==> config.mk <==
export PLATFORM = ihp-sg13g2
export DESIGN_NAME = mmio_router
export DESIGN_NICKNAME = d
export VERILOG_FILES = /design/src/rtl/mmio_router.sv
export SDC_FILE = /design/constraint.sdc
export NUM_CORES = 1
export LEC_CHECK = 0
export BUFFER_PORTS_ARGS = -buffer_cell sg13g2_buf_2
export CAP_MARGIN = 20
export CORE_MARGIN = 25
export CORE_UTILIZATION = 43
export CTS_CLUSTER_DIAMETER = 100
export DETAILED_ROUTE_END_ITERATION = 12
export PLACE_DENSITY = 0.76
export SETUP_SLACK_MARGIN = 0.02
export SLEW_MARGIN = 25
export SYNTH_ARGS = -nofsm -noshare
export SYNTH_HDL_FRONTEND = slang
export SYNTH_SLANG_ARGS = --single-unit
==> constraint.sdc <==
create_clock -name cpu_clk -period 2 [get_ports cpu_clk]
set_input_delay 0.1 -clock cpu_clk [delete_from_list [all_inputs] [get_ports cpu_clk]]
set_output_delay 0.1 -clock cpu_clk [all_outputs]
set_load 0.005 [all_outputs]
==> src/rtl/mmio_router.sv <==
// mmio_router: routes CPU MMIO requests to NSLV slave windows or to
// the default (SDRAM) port through a five-state handshake FSM.
//
// Optional feature macro: MMIO_TIMEOUT_EN (WAIT timeout + sticky err).
//
// Ports:
//   cpu_clk, rst_in      clock, async active-low reset
//   m_addr/m_wdata       CPU address / write data
//   m_rd/m_wr/m_instr    CPU request levels, instruction-fetch flag
//   m_rdata/m_ready      registered read data, one-cycle completion
//   m_busy               high whenever the FSM is not idle
//   s_sel/s_rd/s_wr      one-hot slave select, one-cycle strobes
//   s_rd_done            one-cycle read-consumed pulse per slave
//   s_addr/s_wdata       window offset / latched write data
//   s_rdata/s_ready      packed slave read data / slave ready
//   d_rd/d_wr/d_addr     default port levels / address
//   d_rdata/d_ready      default port read data / ready
//   err/err_addr/err_clr sticky timeout flag, first timeout address, clear
module mmio_router #(
  parameter int ADDR_W = 20,
  parameter int DATA_W = 16,
  parameter int NSLV = 4,
  parameter logic [NSLV*ADDR_W-1:0] SLV_BASE =
    {20'h01000, 20'h00008, 20'h00004, 20'h00000},
  parameter logic [NSLV*ADDR_W-1:0] SLV_MASK =
    {20'hFF000, 20'hFFFFC, 20'hFFFFE, 20'hFFFFC},
  parameter int TMO_CYC = 255
) (
  input  logic                   cpu_clk,
  input  logic                   rst_in,
  input  logic [ADDR_W-1:0]      m_addr,
  input  logic [DATA_W-1:0]      m_wdata,
  input  logic                   m_rd,
  input  logic                   m_wr,
  input  logic                   m_instr,
  output logic [DATA_W-1:0]      m_rdata,
  output logic                   m_ready,
  output logic                   m_busy,
  output logic [NSLV-1:0]        s_sel,
  output logic                   s_rd,
  output logic                   s_wr,
  output logic [NSLV-1:0]        s_rd_done,
  output logic [ADDR_W-1:0]      s_addr,
  output logic [DATA_W-1:0]      s_wdata,
  input  logic [NSLV*DATA_W-1:0] s_rdata,
  input  logic [NSLV-1:0]        s_ready,
  output logic                   d_rd,
  output logic                   d_wr,
  output logic [ADDR_W-1:0]      d_addr,
  input  logic [DATA_W-1:0]      d_rdata,
  input  logic                   d_ready,
  output logic                   err,
  output logic [ADDR_W-1:0]      err_addr,
  input  logic                   err_clr
);

  localparam int IW = (NSLV > 1) ? $clog2(NSLV) : 1;

  typedef enum logic [2:0] {
    IDLE   = 3'd0,
    STROBE = 3'd1,
    WAIT   = 3'd2,
    DONE   = 3'd3,
    DRAIN  = 3'd4
  } state_t;

  state_t state;

  logic          lat_wr;
  logic          lat_slv;
  logic [IW-1:0] lat_idx;

  logic              dec_hit;
  logic [IW-1:0]     dec_idx;
  logic [NSLV-1:0]   dec_oh;
  logic [ADDR_W-1:0] dec_off;

  logic              tgt_ready;
  logic [DATA_W-1:0] tgt_rdata;
  logic              tmo_hit;

  // Descending scan so the lowest matching window is the last writer.
  always_comb begin
    dec_hit = 1'b0;
    dec_idx = '0;
    dec_oh  = '0;
    dec_off = '0;
    for (int i = NSLV - 1; i >= 0; i--) begin
      if ((m_addr & SLV_MASK[i*ADDR_W +: ADDR_W])
          == SLV_BASE[i*ADDR_W +: ADDR_W]) begin
        dec_hit    = 1'b1;
        dec_idx    = IW'(i);
        dec_oh     = '0;
        dec_oh[i]  = 1'b1;
        dec_off    = m_addr & ~SLV_MASK[i*ADDR_W +: ADDR_W];
      end
    end
    // Instruction fetches always go to the default port.
    if (m_instr) begin
      dec_hit = 1'b0;
      dec_oh  = '0;
      dec_off = '0;
    end
  end

  always_comb begin
    tgt_ready = d_ready;
    tgt_rdata = d_rdata;
    if (lat_slv) begin
      tgt_ready = 1'b0;
      tgt_rdata = '0;
      for (int i = 0; i < NSLV; i++) begin
        if (lat_idx == IW'(i)) begin
          tgt_ready = s_ready[i];
          tgt_rdata = s_rdata[i*DATA_W +: DATA_W];
        end
      end
    end
  end

`ifdef MMIO_TIMEOUT_EN
  logic [15:0] tmo_cnt;

  assign tmo_hit = (state == WAIT) && !tgt_ready &&
                   (tmo_cnt == 16'(TMO_CYC - 1));

  always_ff @(posedge cpu_clk or negedge rst_in) begin
    if (!rst_in) begin
      tmo_cnt  <= '0;
      err      <= 1'b0;
      err_addr <= '0;
    end else begin
      if (state == WAIT && !tgt_ready) begin
        tmo_cnt <= tmo_cnt + 16'd1;
      end else begin
        tmo_cnt <= '0;
      end
      // A clear in the same cycle as a timeout re-arms the capture.
      if (tmo_hit) begin
        err <= 1'b1;
        if (!err || err_clr) begin
          err_addr <= d_addr;
        end
      end else if (err_clr) begin
        err <= 1'b0;
      end
    end
  end
`else
  logic unused_clr;

  assign unused_clr = err_clr;
  assign tmo_hit    = 1'b0;
  assign err        = 1'b0;
  assign err_addr   = '0;
`endif

  always_ff @(posedge cpu_clk or negedge rst_in) begin
    if (!rst_in) begin
      state     <= IDLE;
      lat_wr    <= 1'b0;
      lat_slv   <= 1'b0;
      lat_idx   <= '0;
      m_rdata   <= '0;
      m_ready   <= 1'b0;
      m_busy    <= 1'b0;
      s_sel     <= '0;
      s_rd      <= 1'b0;
      s_wr      <= 1'b0;
      s_rd_done <= '0;
      s_addr    <= '0;
      s_wdata   <= '0;
      d_rd      <= 1'b0;
      d_wr      <= 1'b0;
      d_addr    <= '0;
    end else begin
      m_ready   <= 1'b0;
      s_rd      <= 1'b0;
      s_wr      <= 1'b0;
      s_rd_done <= '0;
      unique case (state)
        IDLE: begin
          if (m_rd || m_wr) begin
            state   <= STROBE;
            m_busy  <= 1'b1;
            lat_wr  <= m_wr;
            lat_slv <= dec_hit;
            lat_idx <= dec_idx;
            d_addr  <= m_addr;
            s_wdata <= m_wdata;
            s_addr  <= dec_off;
            if (dec_hit) begin
              s_sel <= dec_oh;
              s_rd  <= !m_wr;
              s_wr  <= m_wr;
            end else begin
              d_rd  <= !m_wr;
              d_wr  <= m_wr;
            end
          end
        end
        STROBE: begin
          state <= WAIT;
        end
        WAIT: begin
          if (tgt_ready || tmo_hit) begin
            state   <= DONE;
            m_ready <= 1'b1;
            d_rd    <= 1'b0;
            d_wr    <= 1'b0;
            if (!lat_wr) begin
              m_rdata <= tgt_ready ? tgt_rdata : '1;
            end
            if (lat_slv && !lat_wr && tgt_ready) begin
              s_rd_done <= s_sel;
            end
          end
        end
        DONE: begin
          state <= DRAIN;
          s_sel <= '0;
        end
        DRAIN: begin
          if (!m_rd && !m_wr) begin
            state  <= IDLE;
            m_busy <= 1'b0;
          end
        end
        default: begin
          state <= IDLE;
        end
      endcase
    end
  end

endmodule
==> results.md, run 1 <==
Logic synthesis:
- In this run, distinct cell masters in the synthesized netlist total 30.
- The total of warnings raised by yosys is 1.
- Of the synthesized area, sequential elements account for 55.8%.
- The total of flip-flops plus latches after synthesis is 85.
- The commonest cells after synthesis are sg13g2_dfrbpq_1 (85), sg13g2_mux2_1 (58), sg13g2_buf_1 (37).
- The commonest register cell after synthesis is sg13g2_dfrbpq_1.
- In the post-synthesis netlist, the biggest area contributors are sg13g2_dfrbpq_1 (56%), sg13g2_mux2_1 (14%), sg13g2_mux4_1 (8.7%).
- After synthesis, the largest area contributor takes up between 50% and 60% of total cell area.
- The library cell with the largest summed area after synthesis is sg13g2_dfrbpq_1.
- The dominant cell by count in the synthesized netlist is sg13g2_dfrbpq_1.
- The area of the mapped netlist is between 0.007 and 0.008 mm^2.
- The average footprint of a synthesized cell is 21.6 um^2.
- The synthesized instance count is around 350.

Floorplan:
- The total core area is roughly 0.017 mm^2.
- The die is between 150 and 200 um tall.
- The number of primary I/O pins is roughly 230.
- The die covers between 0.03 and 0.04 mm^2.
- The initialized floorplan defines 34 standard-cell rows.
- The horizontal die dimension is 182 um.
- Tap insertion was completed with 0 tapcells.
- Once the floorplan was initialized, standard cells occupied 44.3% of the core.

Pwr:
- The clock network accounts for 17.7% of the total power.
- In this run the static leakage power is a little under 500 nW.
- Internal power comes to 4.59 mW.
- VDD sags by at most around 6.1 mV.
- Of the total power, combinational logic draws between 20% and 30%.
- For this design the total switching power over the nets is 1.26 mW.
- The power density of the placed cells is ~560 mW/mm^2.
- Net switching is a little over a fifth of the power.
- Per report_power, the sequential group accounts for 56.9% of the total.

Placed design:
- The congestion estimate from routability-driven global placement came to roughly 0.66.
- The standard cell area after detailed placement is about 0.0093 mm^2.
- Input and output buffers added on the ports amount to between 200 and 250.
- After legalization and detailed placement, the total HPWL measured 16.7 mm.

Detailed routing:
- The wire length per cell is about 32 um.
- The first-pass detailed-route iteration total is 4.
- The post-detailed-routing wire length is between 20 and 25 mm.
- The DRC violation count after routing is 0.
- The number of DRC markers after the initial detailed-route iteration is between 150 and 200.
- Across all layers, the routed design uses ~3400 vias.
- Once detail routing completed, the nets flagged for antenna violations numbered 0.
- In the routed layout, each cell is associated on average with a via count of 5.41.

Finish:
- The total inserted antenna cells is 0.
- Compared with the post-synthesis result, the final layout area differs by 39.9%.
- Of the cells placed in the final design, the portion with a size suffix greater than 1 is a little over a third.
- The layout net count is 750.
- Summing all non-filler instances in the final layout gives an area of ~0.010 mm^2.
- The filler cells instantiated in the layout total around 820.

Global routing:
- The number of global-route vias before repair is 3753.
- The largest net degree at the start of global routing is 17.
- The wire length of the first global-routing pass is 28.7 mm.
- In the global route stage, overall resource usage came out at under 10%.
- The number of antenna violations at the first check in global routing was 0.
- For this run the aggregate overflow at the end of global routing stands at 0.

Critical path:
- The maximum single-stage delay on the critical path is between 0.3 and 0.4 ns.
- The worst path required time is around 2.2 ns.
- In this run the worst path has a maximum fanout of 3.
- The type of destination of the critical path is a flop.
- For the worst setup path, the data arrival time is 1.80 ns.
- The type of the worst setup path is input port to flop.
- The cell that appears most often on the critical path is sg13g2_dlygate4sd3_1.
- Walking the worst path, the cells encountered are dlygate4sd3_1 > buf_2 > nor4_1 > nand4_1 > a21o_1 > nor3_1 > dlygate4sd3_1.
- Among all stages on the critical path, the largest delay is contributed by sg13g2_dlygate4sd3_1.
- The critical path buffer and inverter count is 3.
- The family with the most delay on the worst path is buffers and inverters.
- STA classifies the critical path startpoint as an input port.

STA:
- Setup violations remaining at the end of the flow were counted as 0.
- The number of slew-limit violations in the final report came to 0.
- The tightest slew margin relative to the limit is a little under nine tenths.
- The max-fanout violation count is 1.
- The number of hold violations in the final report is 0.
- The upper clock frequency limit is between 600 and 700 MHz.
- In the finished design, the share of the clock period the worst path needs comes to about four fifths.
- Setup repair after global routing left no endpoint under its margin.
- At the pin with the least slew margin, the transition time is about 0.37 ns.
- The worst path in the final design needs a cycle of approximately 1.6 ns, including I/O delays and setup.
- The total negative setup slack is 0 ns.
- Between clock sinks in the finished design, the worst skew comes to ~0.0038 ns.

Clock network:
- The number of sinks driven by the clock tree is 85.
- The clock root buffer is sg13g2_buf_4.
- After clock tree synthesis, the clock-pin slew on the worst setup and hold paths is about 0.03 ns.
- The post-cts resize count is 0.
- In this run, post-CTS hold repair placed 38 buffers.
- In this run the deepest clock path goes through 2 buffers.
- The H-tree depth is 4.
- The clock reaches the later pin of the worst-skew pair after 0.33 ns.
- Clock tree synthesis inserted a total of 17 buffers.
- TritonCTS built the clock tree.
- Post-CTS timing repair inserted 0 buffers for setup.

Run:
- The max-cap violation count is 0.

Hold path:
- The min-delay analysis places its worst path in the category input port to flop.

Run status:
- The checks that failed: fanout limit.
- The flow ran to the end, but the final reports show violations.
## stage by stage
stage                     std cells  hold slack (ns)  setup slack, ns  power [mW]  utilization, %
after global placement          565            0.272            0.571        4.74            55.5
after global routing            632          0.00651            0.309        6.14            62.0
final                           632           0.0256            0.412        5.85            62.0
after floorplan                 373            0.158            0.808        4.06               -
after CTS                       631          0.00960            0.458        5.88            61.9
after detailed placement        565            0.275            0.520        4.79            55.5
## cell families after synthesis
group	synth area share, %
AO/OA/AOI/OAI	5.38
XOR/XNOR	0.195
buffers and inverters	6.79
flip-flops	55.8
multiplexers	22.8
other	0.0973
AND/OR/NAND/NOR	8.93
## metal layers
layer	global-route usage, %	wire [um]	up-vias
Metal1	-	-	1795
Metal2	17.2	9430	1588
Metal3	14.7	10400	34
Metal5	0	26	-
Metal4	0	207	2
## power by group through the flow
stage / Sequential (mW) / Combinational, mW / Clock, mW
finish: 3.33 / 1.48 / 1.04
global route: 3.38 / 1.62 / 1.14
floorplan: 3.33 / 0.734 / 0
CTS: 3.33 / 1.48 / 1.06
detailed placement: 3.36 / 1.43 / 0
global placement: 3.34 / 1.40 / 0
## final cells by class
| cell class | count | area, um^2 | area share (%) |
|---|---|---|---|
| flip-flops and latches | 85 | 4160 | 39.9 |
| multi-input cells | 196 | 2780 | 26.7 |
| repair buffers | 275 | 2730 | 26.1 |
| clock buffers | 17 | 392 | 3.76 |
| tie cells | 29 | 210 | 2.02 |
| inverters | 19 | 103 | 0.991 |
| clock inverters | 11 | 59.9 | 0.574 |
## worst paths after layout
| kind | to | slack [ns] | depth (start not counted) | startpoint |
|---|---|---|---|---|
| max reg2reg | s_addr[5]$_DFFE_PN0P_ | 0.53 | 6 | state[0]$_DFFE_PN0P_ |
| min reg2reg | s_addr[11]$_DFFE_PN0P_ | 0.28 | 2 | s_addr[11]$_DFFE_PN0P_ |
| max in group asynchronous | d_wr$_DFFE_PN0P_ | 0.97 | 5 | rst_in |
| min in group asynchronous | d_addr[12]$_DFFE_PN0P_ | 0.39 | 2 | rst_in |
| max | s_rd$_DFF_PN0_ | 0.41 | 7 | m_addr[15] |
| min | m_ready$_DFF_PN0_ | 0.03 | 4 | d_ready |
## placed cells by master (no fill, tap or decap), types with 5 or more instances in the layout
cell type	count
sg13g2_buf_1	29
sg13g2_tielo	29
sg13g2_dlygate4sd3_1	39
sg13g2_nand3_1	5
sg13g2_and2_1	5
sg13g2_mux4_1	17
sg13g2_nand2_1	32
sg13g2_o21ai_1	33
sg13g2_nand2b_1	5
sg13g2_buf_8	16
sg13g2_inv_1	30
sg13g2_dfrbpq_1	85
sg13g2_mux2_1	58
sg13g2_nor4_1	5
sg13g2_buf_2	207
sg13g2_nor2_1	11
## state kept, by name (all words and copies together), names as in the netlist, 2 cells and up
signal	cells
d_addr	20
m_rdata	16
s_wdata	16
s_addr	12
s_rd_done	4
s_sel	4
state	3
lat_idx	2
## worst reg2reg max path: cells and delay by family (launching register included)
family                 cells  stage delay, ns
buffers and inverters      1            0.17
AO/OA/AOI/OAI              1            0.11
flip-flops                 1            0.25
AND/OR/NAND/NOR            4            0.80
Note: power is estimated with default switching activity, not from simulation.
==> run 2, diff against run 1 <==
==> constraint.sdc (replaced) <==
create_clock -name cpu_clk -period 1.6 [get_ports cpu_clk]
set_input_delay 0.08 -clock cpu_clk [delete_from_list [all_inputs] [get_ports cpu_clk]]
set_output_delay 0.08 -clock cpu_clk [all_outputs]
set_load 0.005 [all_outputs]
==> results.md, run 2 (synthesized netlist as in run 1, its figures left out) <==
Finish:
- The layout filler cell count is slightly above 800.
- The layout net count is 768.
- The top cell types in the final layout, fill and taps aside, are sg13g2_buf_2 (206), sg13g2_dfrbpq_1 (85), sg13g2_mux2_1 (58).
- The register area is 0.00416 mm^2.
- The register with the most flip-flops in the layout has 20 of them.
- The post-route core utilization is between 60% and 70%.
- The number of antenna diodes in the final layout is 0.
- Ranked by flip-flop count, first place goes to d_addr.
- The largest registers in the layout are d_addr: 20 flops, m_rdata: 16 flops, s_wdata: 16 flops.
- The most common library cell in the layout ignoring fill and taps is sg13g2_buf_2.
- Cells with a size suffix above 1 make up approximately 36% of the layout.
- Compared with the post-synthesis result, the final layout area differs by 42.7%.
- Summing all multi-input logic gate instances after layout gives 0.00282 mm^2.

Critical path:
- The largest driver fanout on the critical path is 8.
- At the worst endpoint, the arrival time is roughly 1.7 ns.
- The end point of the critical path is s_rd$_DFF_PN0_.
- The worst reg2reg path depth is 5.
- At the worst endpoint, the required time is 1.81 ns.
- The worst register-to-register path ends at s_rd$_DFF_PN0_.
- The slack of the worst reg-to-reg path is 0.14 ns.
- The worst setup path is launched from a flop.
- In this run the critical register-to-register path is launched from state[0]$_DFFE_PN0P_.
- The critical path starts at state[0]$_DFFE_PN0P_.
- The type of the worst setup path is flop to flop.
- The type of destination of the critical path is a flop.

Run:
- Max-cap violations in this run came to 0.

STA:
- The max-fanout violation count is 1.
- The upper clock frequency limit is between 600 and 700 MHz.
- The minimum clock period is roughly 1.5 ns.
- Setup repair after global routing left no endpoint under its margin.
- The number of hold violations in the final report was 0.
- Setup total negative slack on the finished layout was measured at 0 ns.
- For the pin with the worst max-slew slack, the measured transition is 0.368 ns.
- Across all hold checks on the routed design, the worst slack comes to ~0.029 ns.
- The share of the clock period used by the worst path after layout is about nine tenths.
- The number of slew-limit violations in the final report came to 0.
- The number of setup violations in the final report is 0.
- Between clock sinks in the finished design, the worst skew comes to around 0.0022 ns.
- Measured against its own limit, the worst slew margin works out to a little under nine tenths.

Run status:
- The run finished, with violations left.
- The final reports fail on fanout limit.

Detailed routing:
- The final route contains 3505 vias.
- The number of DRC markers after the initial detailed-route iteration is 153.
- The first-pass detailed-route iteration total is 4.
- The via density per instance is 5.39.
- The post-detailed-routing wire length is 20.6 mm.
- After detailed routing, the number of remaining DRC violations is 0.
- In this run the remaining antenna-violating nets after routing total 0.
- Dividing the detail-routed wire length by the instance count gives 31.7 um.

Global routing:
- Entering global routing, the biggest net connects 17 pins.
- After global routing the overflow that remains totals 0.
- The total global routing track utilization is under 10%.
- The wire length of the first global-routing pass is just under 30 mm.
- The number of global-route vias before repair is about 3800.
- The number of antenna violations at the first check in global routing came to 0.

Pwr:
- The clock network burns roughly 18% of the power.
- The leakage power is between 400 and 500 nW.
- Power spread over the standard cell area amounts to around 690 mW/mm^2.
- Cell internal power was estimated by the tool at about 5.8 mW.
- The switching power of the nets is 1.60 mW.
- The part of the total power dissipated in sequential elements is a little under three fifths.
- Across the VDD grid, the largest voltage drop is between 8 and 9 mV.
- The final total power is approximately 7.4 mW.
- The combinational fraction of design power is about a quarter.
- The switching power share of the total is between 20% and 30%.

Floorplan:
- After floorplanning, the core was divided into 34 placement rows.
- The number of well taps is 0.
- The floorplan step defined a die boundary enclosing roughly 0.033 mm^2.
- The floorplan step defined a core boundary enclosing between 0.015 and 0.02 mm^2.
- The die is around 180 um wide.
- Pin placement for this block handled roughly 230 I/O pins.
- Measured along the y axis, the die boundary spans 182 um.
- The initial utilization of the core area, before any placement, comes to around 44%.

Clock network:
- Clock-pin slew was measured on the worst setup and hold paths at approximately 0.03 ns.
- The H-tree depth is 4.
- The number of sinks driven by the clock tree is 85.
- The cell sitting at the root of the clock tree is a sg13g2_buf_4.
- The largest buffer count on any clock path is 2.
- For the worst-skew pair, the clock arrives at the later sink with an insertion delay of approximately 0.33 ns.
- In this run, CTS created clock tree buffers numbering 17.
- The CTS tree is built.

Placed design:
- In this run the tool buffered the top-level ports with 203 buffer cells.
- The post-detailed-placement half-perimeter wirelength is 16.8 mm.
- The global placer's final weighted congestion is ~0.64.

Hold path:
- The worst hold path belongs to the class input port to flop.
## run 2: cell count changes in the layout (fill, tap and decap cells not counted), sizes merged
cell         change
dlygate4sd3      +4
buf             +14
## run 2: area by class of cell
type                    instances  share of cell area (%)
clock buffers                  17                    3.68
tie cells                      29                    1.98
repair buffers                293                    27.2
flip-flops and latches         85                    39.1
clock inverters                11                   0.562
multi-input cells             196                    26.5
inverters                      19                   0.971
## run 2: what timing repair did
| item | in CTS | in global routing |
|---|---|---|
| hold buffers | 42 | 1 |
| setup endpoints to repair | 0 | 2 |
| setup buffers | 0 | 5 |
| resized for setup | 0 | 4 |
| hold endpoints to repair | 53 | 1 |
## run 2: worst min path at each step
stage               startpoint                      to  slack [ns]  depth (start not counted)
floorplan                 m_wr          s_rd$_DFF_PN0_        0.14                          1
detailed placement        m_wr          s_rd$_DFF_PN0_        0.25                          2
finish              d_rdata[4]  m_rdata[4]$_DFFE_PN0P_        0.03                          3
global placement          m_wr          s_rd$_DFF_PN0_        0.25                          2
CTS                 d_rdata[4]  m_rdata[4]$_DFFE_PN0P_        0.02                          3
global route        d_rdata[7]  m_rdata[7]$_DFFE_PN0P_      0.0007                          3
## run 2: critical path: stages (launching register included)
cell,delay [ns]
sg13g2_dfrbpq_1,0.24
sg13g2_nor3_2,0.21
sg13g2_nand4_1,0.18
sg13g2_a21o_1,0.18
sg13g2_nor3_1,0.12
sg13g2_dlygate4sd3_1,0.41
## run 2: power by group through the flow
stage               Combinational [mW]  Sequential (mW)  Clock [mW]
floorplan                        0.918             4.16           0
global placement                  1.76             4.17           0
detailed placement                1.81             4.19           0
CTS                               1.88             4.16        1.34
global route                      2.08             4.22        1.42
finish                            1.91             4.16        1.30
## run 2: through the flow
stage	setup slack, ns	area [um^2]	std cells
final	0.139	10600	650
after global routing	0.0594	10600	650
after CTS	0.0608	10600	644
after detailed placement	0.245	9420	574
after global placement	0.302	9420	574
after floorplan	0.408	7660	373
## run 2: per-layer routing
layer	routed length [um]	global-route usage, %	share of wire [%]
Metal2	9820	17.8	48
Metal3	10600	14.9	51
Metal4	188	0	0.91
Metal5	12	0	0.058
